--- config.mk ---
export PLATFORM = asap7
export DESIGN_NAME = multicycle_control_flat
export DESIGN_NICKNAME = d
export VERILOG_FILES = /design/src/rtl/multicycle_control_pkg.sv /design/src/rtl/multicycle_control_if.sv /design/src/rtl/multicycle_control_pc_next_select.sv /design/src/rtl/multicycle_control.sv /design/src/flat_wrapper.sv
export SDC_FILE = /design/constraint.sdc
export NUM_CORES = 1
export LEC_CHECK = 0
export BUFFER_PORTS_ARGS = -buffer_cell BUFx2_ASAP7_75t_R
export CORE_ASPECT_RATIO = 0.9
export CORE_UTILIZATION = 40
export CORNER = WC
export DETAILED_ROUTE_END_ITERATION = 10
export GPL_TIMING_DRIVEN = 0
export HOLD_SLACK_MARGIN = 12.0
export MAX_ROUTING_LAYER = M5
export PLACE_DENSITY_LB_ADDON = 0.12
export SYNTH_ARGS = -nofsm -noshare
export SYNTH_HDL_FRONTEND = slang
export SYNTH_SLANG_ARGS = --single-unit
--- constraint.sdc ---
# times in ps, capacitances in fF
create_clock -name clk -period 590 [get_ports clk]
set_clock_uncertainty 15 [all_clocks]
set_input_delay 118 -clock clk [delete_from_list [all_inputs] [get_ports clk]]
set_output_delay 118 -clock clk [all_outputs]
set_load 5 [all_outputs]
--- src/rtl/multicycle_control_pkg.sv ---
// Shared encodings for the multi-cycle RV32I sequencer:
// FSM states, PC-next selects and reused decoder fields.
package multicycle_control_pkg;

   typedef enum logic [2:0] {
      ST_FETCH     = 3'd0,
      ST_DECODE    = 3'd1,
      ST_EXECUTE   = 3'd2,
      ST_MEM       = 3'd3,
      ST_WRITEBACK = 3'd4,
      ST_HALT      = 3'd5
   } state_e;

   typedef enum logic [1:0] {
      PC_PLUS4  = 2'b00,
      PC_JAL    = 2'b01,
      PC_JALR   = 2'b10,
      PC_BRANCH = 2'b11
   } pc_sel_e;

   localparam logic [1:0] INPUT_REG_MEM = 2'b10;
   localparam logic [1:0] JMP_JAL       = 2'b01;
   localparam logic [1:0] JMP_JALR      = 2'b10;

endpackage

--- src/rtl/multicycle_control_if.sv ---
// Instruction/data memory handshake bundle between
// the sequencer (master) and the memory side (slave).
interface multicycle_control_if;

   logic imem_req;
   logic imem_ready;
   logic ir_we;
   logic dmem_req;
   logic dmem_we;
   logic dmem_ready;

   modport master (
      output imem_req,
      output ir_we,
      output dmem_req,
      output dmem_we,
      input  imem_ready,
      input  dmem_ready
   );

   modport slave (
      input  imem_req,
      input  ir_we,
      input  dmem_req,
      input  dmem_we,
      output imem_ready,
      output dmem_ready
   );

endinterface

--- src/rtl/multicycle_control_pc_next_select.sv ---
// PC-next priority encoder: jal, then jalr, then taken
// branch, else pc+4.
module pc_next_select
   import multicycle_control_pkg::*;
(
   input  logic [1:0] jmp_pc_i,
   input  logic       b_pc_i,
   input  logic       branch_taken_i,
   output pc_sel_e    pc_sel_o
);

   always_comb begin
      pc_sel_o = PC_PLUS4;
      priority case (1'b1)
         (jmp_pc_i == JMP_JAL):     pc_sel_o = PC_JAL;
         (jmp_pc_i == JMP_JALR):    pc_sel_o = PC_JALR;
         (b_pc_i & branch_taken_i): pc_sel_o = PC_BRANCH;
         default:                   pc_sel_o = PC_PLUS4;
      endcase
   end

endmodule

--- src/rtl/multicycle_control.sv ---
// Multi-cycle instruction sequencer: FETCH/DECODE/EXECUTE/
// MEM/WRITEBACK/HALT with memory handshakes and instret.
module multicycle_control
   import multicycle_control_pkg::*;
#(
   parameter int CNT_WIDTH = 32
) (
   input  logic                 clk,
   input  logic                 rst_n,
   multicycle_control_if.master mem,
   input  logic                 dec_we_reg,
   input  logic                 dec_mem_we,
   input  logic [1:0]           dec_input_reg,
   input  logic [1:0]           dec_jmp_pc,
   input  logic                 dec_b_pc,
   input  logic                 branch_taken,
   output logic                 rf_we,
   output logic                 pc_we,
   output logic [1:0]           pc_sel,
   input  logic                 halt,
   output logic                 halted,
   output logic [2:0]           state,
   output logic [CNT_WIDTH-1:0] instret
);

   state_e               state_q, state_d;
   logic [CNT_WIDTH-1:0] instret_q, instret_d;

   logic    is_load, is_store;
   logic    imem_req_s, ir_we_s, dmem_req_s, dmem_we_s;
   logic    rf_we_s, pc_we_s;
   pc_sel_e pc_sel_s, wb_sel;

   assign is_load  = dec_we_reg & (dec_input_reg == INPUT_REG_MEM);
   assign is_store = dec_mem_we;

   pc_next_select u_pc_sel (
      .jmp_pc_i       (dec_jmp_pc),
      .b_pc_i         (dec_b_pc),
      .branch_taken_i (branch_taken),
      .pc_sel_o       (wb_sel)
   );

   always_comb begin
      state_d    = state_q;
      instret_d  = instret_q;
      imem_req_s = 1'b0;
      ir_we_s    = 1'b0;
      dmem_req_s = 1'b0;
      dmem_we_s  = 1'b0;
      rf_we_s    = 1'b0;
      pc_we_s    = 1'b0;
      pc_sel_s   = PC_PLUS4;
      case (state_q)
         ST_FETCH: begin
            if (halt) begin
               state_d = ST_HALT;
            end else begin
               imem_req_s = 1'b1;
               if (mem.imem_ready) begin
                  ir_we_s = 1'b1;
                  state_d = ST_DECODE;
               end
            end
         end
         ST_DECODE:  state_d = ST_EXECUTE;
         ST_EXECUTE: begin
            state_d = (is_load | is_store) ? ST_MEM : ST_WRITEBACK;
         end
         ST_MEM: begin
            dmem_req_s = 1'b1;
            dmem_we_s  = is_store;
            // Stores retire here; loads still need the rd write.
            if (mem.dmem_ready) begin
               if (is_store) begin
                  pc_we_s   = 1'b1;
                  instret_d = instret_q + CNT_WIDTH'(1);
                  state_d   = ST_FETCH;
               end else begin
                  state_d = ST_WRITEBACK;
               end
            end
         end
         ST_WRITEBACK: begin
            rf_we_s   = dec_we_reg;
            pc_we_s   = 1'b1;
            pc_sel_s  = wb_sel;
            instret_d = instret_q + CNT_WIDTH'(1);
            state_d   = ST_FETCH;
         end
         ST_HALT: begin
            if (!halt) state_d = ST_FETCH;
         end
         default: state_d = ST_FETCH;
      endcase
   end

   always_ff @(posedge clk or negedge rst_n) begin
      if (!rst_n) begin
         state_q   <= ST_FETCH;
         instret_q <= '0;
      end else begin
         state_q   <= state_d;
         instret_q <= instret_d;
      end
   end

   // Strobes are gated so nothing fires while reset is held.
   assign mem.imem_req = rst_n & imem_req_s;
   assign mem.ir_we    = rst_n & ir_we_s;
   assign mem.dmem_req = rst_n & dmem_req_s;
   assign mem.dmem_we  = rst_n & dmem_we_s;
   assign rf_we        = rst_n & rf_we_s;
   assign pc_we        = rst_n & pc_we_s;
   assign pc_sel       = rst_n ? pc_sel_s : PC_PLUS4;
   assign halted       = rst_n & (state_q == ST_HALT);
   assign state        = state_q;
   assign instret      = instret_q;

endmodule

--- src/flat_wrapper.sv ---
// flat-port wrapper written by rule: the top's interface ports become plain ports
module multicycle_control_flat import multicycle_control_pkg::*;
#(
   parameter int CNT_WIDTH = 32
)
  (clk, rst_n, dec_we_reg, dec_mem_we, dec_input_reg, dec_jmp_pc, dec_b_pc, branch_taken, rf_we, pc_we, pc_sel, halt, halted, state, instret, mem_imem_req, mem_ir_we, mem_dmem_req, mem_dmem_we, mem_imem_ready, mem_dmem_ready);
  multicycle_control_if mem_i ();
  input  logic clk;
  input  logic rst_n;
  input  logic dec_we_reg;
  input  logic dec_mem_we;
  input  logic [1:0] dec_input_reg;
  input  logic [1:0] dec_jmp_pc;
  input  logic dec_b_pc;
  input  logic branch_taken;
  output logic rf_we;
  output logic pc_we;
  output logic [1:0] pc_sel;
  input  logic halt;
  output logic halted;
  output logic [2:0] state;
  output logic [CNT_WIDTH-1:0] instret;
  output wire logic [$bits(mem_i.imem_req)-1:0] mem_imem_req;
  output wire logic [$bits(mem_i.ir_we)-1:0] mem_ir_we;
  output wire logic [$bits(mem_i.dmem_req)-1:0] mem_dmem_req;
  output wire logic [$bits(mem_i.dmem_we)-1:0] mem_dmem_we;
  input wire logic [$bits(mem_i.imem_ready)-1:0] mem_imem_ready;
  input wire logic [$bits(mem_i.dmem_ready)-1:0] mem_dmem_ready;
  assign mem_imem_req = mem_i.imem_req;
  assign mem_ir_we = mem_i.ir_we;
  assign mem_dmem_req = mem_i.dmem_req;
  assign mem_dmem_we = mem_i.dmem_we;
  assign mem_i.imem_ready = mem_imem_ready;
  assign mem_i.dmem_ready = mem_dmem_ready;
  multicycle_control #(.CNT_WIDTH(CNT_WIDTH)) u_core (.clk(clk), .rst_n(rst_n), .mem(mem_i), .dec_we_reg(dec_we_reg), .dec_mem_we(dec_mem_we), .dec_input_reg(dec_input_reg), .dec_jmp_pc(dec_jmp_pc), .dec_b_pc(dec_b_pc), .branch_taken(branch_taken), .rf_we(rf_we), .pc_we(pc_we), .pc_sel(pc_sel), .halt(halt), .halted(halted), .state(state), .instret(instret));
endmodule
After elaboration in Yosys (flattened, before gate mapping)
Index checks and enable logic that the tools add are counted.
{"block": "totals", "register_bits": 35, "inputBits": 13}
{"block": "classes", "addsub": 1, "n_eq_ne": 12, "n_mux": 26, "bitwise": 10, "reduce_logical": 4}
{"operator": "$mux W32", "count": 2}
{"operator": "$pmux W32 S2", "count": 1}
{"operator": "$add A32 B1 Y32 const B", "count": 1}
{"operator": "$mux W3", "count": 6}
{"operator": "$pmux W3 S5", "count": 1}
{"operator": "$mux W1", "count": 10}
{"operator": "$mux W2", "count": 5}
{"operator": "$and A1 B1 Y1", "count": 9}
{"operator": "$eq A3 B2 Y1 const B", "count": 2}
{"operator": "$eq A3 B3 Y1 const B", "count": 2}
{"operator": "$ne A2 B2 Y1 const B", "count": 3}
{"operator": "$reduce_and A3 Y1", "count": 2}
{"operator": "$eq A2 B2 Y1 const B", "count": 2}
{"operator": "$eq A3 B1 Y1 const B", "count": 1}
{"operator": "$logic_not A3 Y1", "count": 1}
{"operator": "$ne A3 B3 Y1 const B", "count": 1}
{"operator": "$eq A2 B1 Y1 const B", "count": 1}
{"operator": "$pmux W1 S2", "count": 1}
{"operator": "$reduce_bool A2 Y1", "count": 1}
{"operator": "$or A1 B1 Y1", "count": 1}

Logic depth before layout (Yosys ltp)
Gate-level depths: netlist of the first run.
{"block": "logic_depth", "depth_word": 6, "mapped_depth": 7, "ltp_nobuf": 5}

Modules after synthesis
A second synthesis of the first run with hierarchy kept.
{"block": "hier_totals", "cells_unflattened": 210, "hier_area_um2": 30.137}
{"module": "multicycle_control", "n_inst": 1, "cells_each": 205, "area_each_um2": 29.641, "seq_area_each_um2": 13.268}
{"module": "pc_next_select", "n_inst": 1, "cells_each": 5, "area_each_um2": 0.496, "seq_area_each_um2": 0.000}

Worst setup path before layout of the first run
Ideal clock, no wire load.
{"block": "synth_path", "path_kind": "flip-flop to flip-flop", "start": "register u_core.instret_q[7], in the netlist u_core.instret[7]", "end": "register u_core.instret_q[31], in the netlist u_core.instret[31]", "t_arrival_ps": 428.4, "required_time_ps": 536.2, "setup_slack_ps": 107.8, "stages_incl_launch_ff": 7, "n_path_buf": 1, "period_less_slack_ps": 482.2, "cell_sequence": "DFFASRHQNx1 > OR4x1 > BUFx3 > OR5x1 > AOI21x1 > AND5x1 > XNOR2x1"}
{"block": "synth_via", "elab_chain_cells": 4}
{"item": "from (decl)", "line": "multicycle_control.sv:27", "text": "logic [CNT_WIDTH-1:0] instret_q, instret_d;"}
{"item": "from (signal assigned)", "line": "multicycle_control.sv:104", "text": "instret_q <= instret_d;"}
{"item": "$add A32 B1 Y32 *", "line": "multicycle_control.sv:77, multicycle_control.sv:88"}
{"item": "$mux W32", "line": "multicycle_control.sv:75", "text": "if (is_store) begin"}
{"item": "$mux W32", "line": "multicycle_control.sv:74", "text": "if (mem.dmem_ready) begin"}
{"item": "$pmux W32 S2 *", "line": "multicycle_control.sv:54", "text": "case (state_q)"}
Every way passes the cells marked *; elsewhere a longest branch is shown, timed or not. The select of a mux whose other input is x is not followed.
A chain may end at the register's enable or synchronous reset.

Worst setup path after layout of the first run
{"block": "layout_path", "start": "register u_core.state_q[2], in the netlist u_core.state[2]", "end": "output port pc_we"}
{"block": "layout_via", "elab_chain_cells": 3, "word_cells_on_any_way": 4, "classes_between": "2 x eq/ne; 1 x mux; 1 x bitwise"}
{"item": "from (decl)", "line": "multicycle_control.sv:26", "text": "state_e state_q, state_d;"}
{"item": "from (signal assigned)", "line": "multicycle_control.sv:103", "text": "state_q <= state_d;"}
{"item": "$eq A3 B3 Y1 or $eq A3 B2 Y1 (tied branches)", "line": "multicycle_control.sv:54"}
{"item": "$pmux W1 S2 *", "line": "multicycle_control.sv:54"}
{"item": "$and A1 B1 Y1 *", "line": "multicycle_control.sv:114", "text": "assign pc_we = rst_n & pc_we_s;"}
{"item": "to (decl)", "line": "flat_wrapper.sv:17", "text": "output logic pc_we;"}
Every way passes the cells marked *; elsewhere a longest branch is shown, timed or not.

==> metrics, run 1 <==
status=complete, no violations; most frequent cells in the layout=BUFx2 (63), INVx1 (41), DFFASRHQNx1 (35), TIEHIx1 (35), XNOR2x2 (17); total congestion overflow=0; CP required=457 ps; Core ar.=73.48 sq um; final instance area=37.97 sq um; fill count=431; Clk Latency, worst-skew pair=76 ps; Tcrit/Tclk final=97.05%; Max VDD drop=0.001033 V; Power Total=between 0.0002 and 0.00025 W; P_leak=roughly 420 nW; Startpoint Class=flip-flop; std cell rows=30; WP data arrival=about 440 ps; Total GRT Usage=about 8.3%; CP max FO=9; Vias=2159; Slew Viols, Final=0; nets@finish=317; Routed wire per std cell=1.544 um; hold slack=68.67 ps; die area=113.2 sq um; area delta synth->final=27.27%; Synth Area per Inst=0.1448 sq um; first-pass GRT wire length=around 920 um; starting density of the core=around two fifths; drt pass-1 iters=3; final hold violations=0; routability cong.=approximately 0.56; hpwl dp=approximately 430 um; worst-margin pin slew=268.5 ps; yosys warns=1; RSZ-0062 raised after global routing=no; CTS Buf Count=5; r2r setup slk=82 ps; Die H=10.19 um; initial DRC count=60; via-per-instance ratio=5.931; post-cts gate resize count=0; Area after DPL=37.15 sq um; CTS root buffer=BUFx2; Netlist cell types=28; utilization after layout=51.67%; Post-Syn Area=approximately 30 sq um; top cell type's share of synthesized area=44.48%; Inserted Diodes=0; Slew headroom=about 16%; chip width=11.10 um; pwr dens=between 5000 and 6000 nW/um^2; Crit. End Element=output pin; cells after synthesis=206; share of cells above drive strength 1=37.50%; clk slew on worst S/H paths=48 ps; synth top area cells=DFFASRHQNx1 (44%), XNOR2x2 (9.1%), XNOR2x1 (7.0%); number of global-route vias before repair=around 2000; Final ANT Viol Nets=0; CTS tree=built; FMAX=1.746 GHz; post-route DRC violation count=0; min cycle time layout=~570 ps; Routed Wire Length=562 um; count of input and output buffers=56; sequential-to-total area share from yosys stat=44.48%; clock net sink count=35; Post-Route Setup TNS=0 ps; CTS Hold Bufs=0; critical path class=flip-flop to output pin; Setup Fix Bufs, Post-CTS=0; Tightest Hold Check Type=flip-flop to flip-flop; leading cell type in the layout, fill and taps excluded=BUFx2; # IOs=57; final setup vio count=0; Clock Path Buffers=2; largest net degree at the start of global routing=42; synthesized flop and latch total=35; MaxCap Viol Count=0; H-tree depth=2; area leader, netlist=DFFASRHQNx1
cell families (layout without fill, tap and decap cells):
| logic type | count (synthesis) | in the layout | share of synthesized area [%] |
|---|---|---|---|
| fa+ha+maj | 2 | 2 | 0.8798 |
| compound gates | 11 | 11 | 4.106 |
| flops | 35 | 35 | 44.48 |
| simple gates | 78 | 78 | 24.93 |
| other cells | 1 | 35 | 0.1466 |
| xor+xnor | 29 | 29 | 16.18 |
| buf+inv | 50 | 114 | 9.286 |
report_power, final:
part           internal (W)  leakage, nW  switching [W]
Clock             0.0000168         12.3      0.0000170
Combinational     0.0000448          311      0.0000587
Sequential        0.0000654         98.2      0.0000104
cells in the mapped netlist:
library cell	count
INVx1	41
DFFASRHQNx1	35
XNOR2x2	17
OR3x1	15
AND2x2	13
OR4x1	13
XNOR2x1	12
OR5x1	10
AND3x1	8
NOR2x1	7
AND4x1	5
OA21x2	4
OR2x2	4
BUFx6f	3
AND5x1	2
AO21x1	2
BUFx3	2
MAJx2	2
OAI21x1	2
AOI211x1	1
AOI21x1	1
BUFx2	1
BUFx4f	1
INVx2	1
INVx6	1
NAND2x1	1
OA211x2	1
TIEHIx1	1
through the flow:
step	setup slack, ps	instances
finish	17.38	364
global route	0.9219	364
CTS	4.196	363
detailed placement	43.57	356
global placement	44.86	356
floorplan	107.8	240
state kept, by name, indices dropped and copies added (netlist names):
register and count:
u_core.state 3, u_core.instret 32
metal layers:
metal | track usage [%] | up-vias | wire (um)
M6 | - | 0 | 0
M7 | - | - | 0
M3 | 11.80 | 147 | 257
M5 | 2.609 | 0 | 25
M2 | 14.59 | 1164 | 225
M4 | 2.539 | 29 | 53
M1 | - | 819 | -
path summary, 6_finish.rpt:
path / from / endpoint / depth (start not counted)
max in group asynchronous: rst_n / u_core.state[2] / 1
min in group asynchronous: rst_n / u_core.instret[31] / 1
max: u_core.state[2] / pc_we / 6
min: u_core.instret[31] / u_core.instret[31] / 1
min reg2reg: u_core.instret[31] / u_core.instret[31] / 1
max reg2reg: u_core.instret[6] / u_core.instret[31] / 6
worst max-delay path, stage by stage, from the launching register on:
cell and delay, ps:
DFFASRHQNx1 95, BUFx6f 38, INVx6 14, OR5x1 95
NAND2x1 39, AND2x2 37, BUFx2 43
cell type report:
class	instances	area, sq um	share of cell area [%]
flip-flops and latches	35	13.27	34.95
tie cells	35	1.531	4.032
plain buffers	7	0.8019	2.112
well taps	60	1.750	4.608
repair buffers	57	4.155	10.94
clock buffers	7	0.7436	1.959
inverters	43	1.968	5.184
multi-input cells	120	13.75	36.21
Power figures use the tool's default switching activity.
==> inputs of run 2 (changes only) <==
- clock period: 590 -> 490 ps (I/O delays scaled with it)
==> run 2 against run 1 <==
The flow now finishes with violations (negative setup slack). Wire length up 5.3%. Critical path depth unchanged. Clock power is 20% higher. Die area unchanged. Power rose by 30%. Non-clock buffer count is 15 higher. Global-route usage increased by 0.39 points. Sequential power grew 18%. Sequential share of layout area shrank 1.7 points.
==> metrics, run 2 (synthesis results as in run 1) <==
Reg2Reg Depth=8; clock net sink count=35; fin worst setup slack=-14.38 ps; RR Startpoint=u_core.state[2]; CTS root buffer=BUFx2; Crit. End Element=output pin; most frequent cells in the layout=BUFx2 (63), INVx1 (41), DFFASRHQNx1 (35), TIEHIx1 (35), XNOR2x2 (17); starting density of the core=between 40 and 50%; CTS Hold Bufs=0; routability cong.=0.5641; critical path class=flip-flop to output pin; number of global-route vias before repair=2117; hpwl dp=432.2 um; # IOs=57; max incr delay on CP=95 ps; Die H=10.19 um; Routed wire per std cell=approximately 1.6 um; pre-CTS WS=-17.85 ps; total congestion overflow=0; FF-to-FF End=u_core.instret[20]; std cell rows=30; min cycle time layout=504.4 ps; Startpoint Class=flip-flop; number of flip-flops in the largest register=32; final setup vio count=6; Slew Viols, Final=0; nets@finish=332; initial DRC count=just over 50; Inserted Diodes=0; CP max FO=5; pwr dens=6929 nW/um^2; die area=113.2 sq um; chip width=11.10 um; FMAX=1.983 GHz; Cell Chain, Critical Path=BUFx6f > INVx6 > OR5x1 > NAND2x1 > AND2x2 > BUFx6f; status=complete, but fails checks; Post-Route Setup TNS=-31.47 ps; Worst path slowest cell=DFFASRHQNx1; Final ANT Viol Nets=0; post-route DRC violation count=0; MaxCap Viol Count=0; placed cell count=356; Core ar.=around 73 sq um; failing checks=negative setup slack; count of input and output buffers=56; Routed Wire Length=592 um; Slew headroom=42.14%; Max VDD drop=0.001375 V; CTS Buf Count=5; share of cells above drive strength 1=41.07%; Finished Layout Cells=379; Total GRT Usage=under 10%; clk slew on worst S/H paths=48 ps; FF/Latch Area=between 10 and 15 sq um; Tcrit/Tclk final=102.9%; H-tree depth=2; final hold violations=0; area of the multi-input gates=13.82 sq um; leading cell type in the layout, fill and taps excluded=BUFx2; cell mode on critical path=BUFx6f; Tightest Hold Check Type=input port to asynchronous set/reset pin; utilization after layout=between 50% and 60%; P_leak=481.5 nW; CTS tree=built; fill count=423; first-pass GRT wire length=around 960 um; WP data arrival=391 ps; largest net degree at the start of global routing=42; Vias=2243; RSZ-0062 raised after global routing=yes; area delta synth->final=33.97%; drt pass-1 iters=3; r2r setup slk=-5 ps; Clock Path Buffers=2; worst-margin pin slew=185.1 ps; via-per-instance ratio=slightly below 6; CP required=377 ps; Clk Latency, worst-skew pair=77 ps
## run 2: final cells by class
cell class,instances,area share [%]
Multi-Input combinational cell,120,34.59
Sequential cell,35,33.20
Timing Repair Buffer,72,14.85
Inverter,43,4.925
Tap cell,60,4.378
Tie cell,35,3.831
Buffer,7,2.371
Clock buffer,7,1.861
## run 2: timing repair
action                                  CTS  global route
hold endpoints to repair                  0             0
endpoints found under the setup margin   13            20
setup buffers                            14             2
gates resized for setup                  16            16
pin swaps                                 7             6
## run 2: worst max-delay path, delay by kind of cell, from the launching register on
kind                   cells  cell delay, ps
flip-flops                 1              95
buffers and inverters      3              76
AND/OR/NAND/NOR            3             142
## run 2: power by group
group | internal [W] | switching [W] | leakage (nW)
registers | 0.0000787 | 0.0000105 | 98.2
logic | 0.0000689 | 0.0000776 | 371
clock network | 0.0000202 | 0.0000205 | 12.3
## run 2: routing by layer
layer,vias to the layer above,global-route usage (%),wire length (um)
M4,29,2.539,58
M3,132,12.73,277
M7,-,-,0
M5,0,2.609,25
M6,0,-,0
M2,1232,15.04,230
M1,850,-,-
## run 2: how the worst max path moves through the flow
stage                     slack, ps                  to               from
after CTS                       -17               pc_we    u_core.state[2]
after floorplan                   8  u_core.instret[31]  u_core.instret[7]
final                           -14               pc_we    u_core.state[2]
after detailed placement        -18  u_core.instret[31]  u_core.instret[7]
after global routing            -26               pc_we    u_core.state[2]
after global placement          -18  u_core.instret[31]  u_core.instret[7]
## run 2: metrics by stage
stage	cell area [sq um]	total power, W	hold slack (ps)
2_1_floorplan	31.32	0.0001905	54.75
3_3_place_gp	37.15	0.0002177	70.72
3_5_place_dp	37.15	0.0002179	71.31
4_1_cts	39.34	0.0002717	26.88
5_1_grt	39.96	0.0002873	27.53
6_report	39.96	0.0002769	28.14
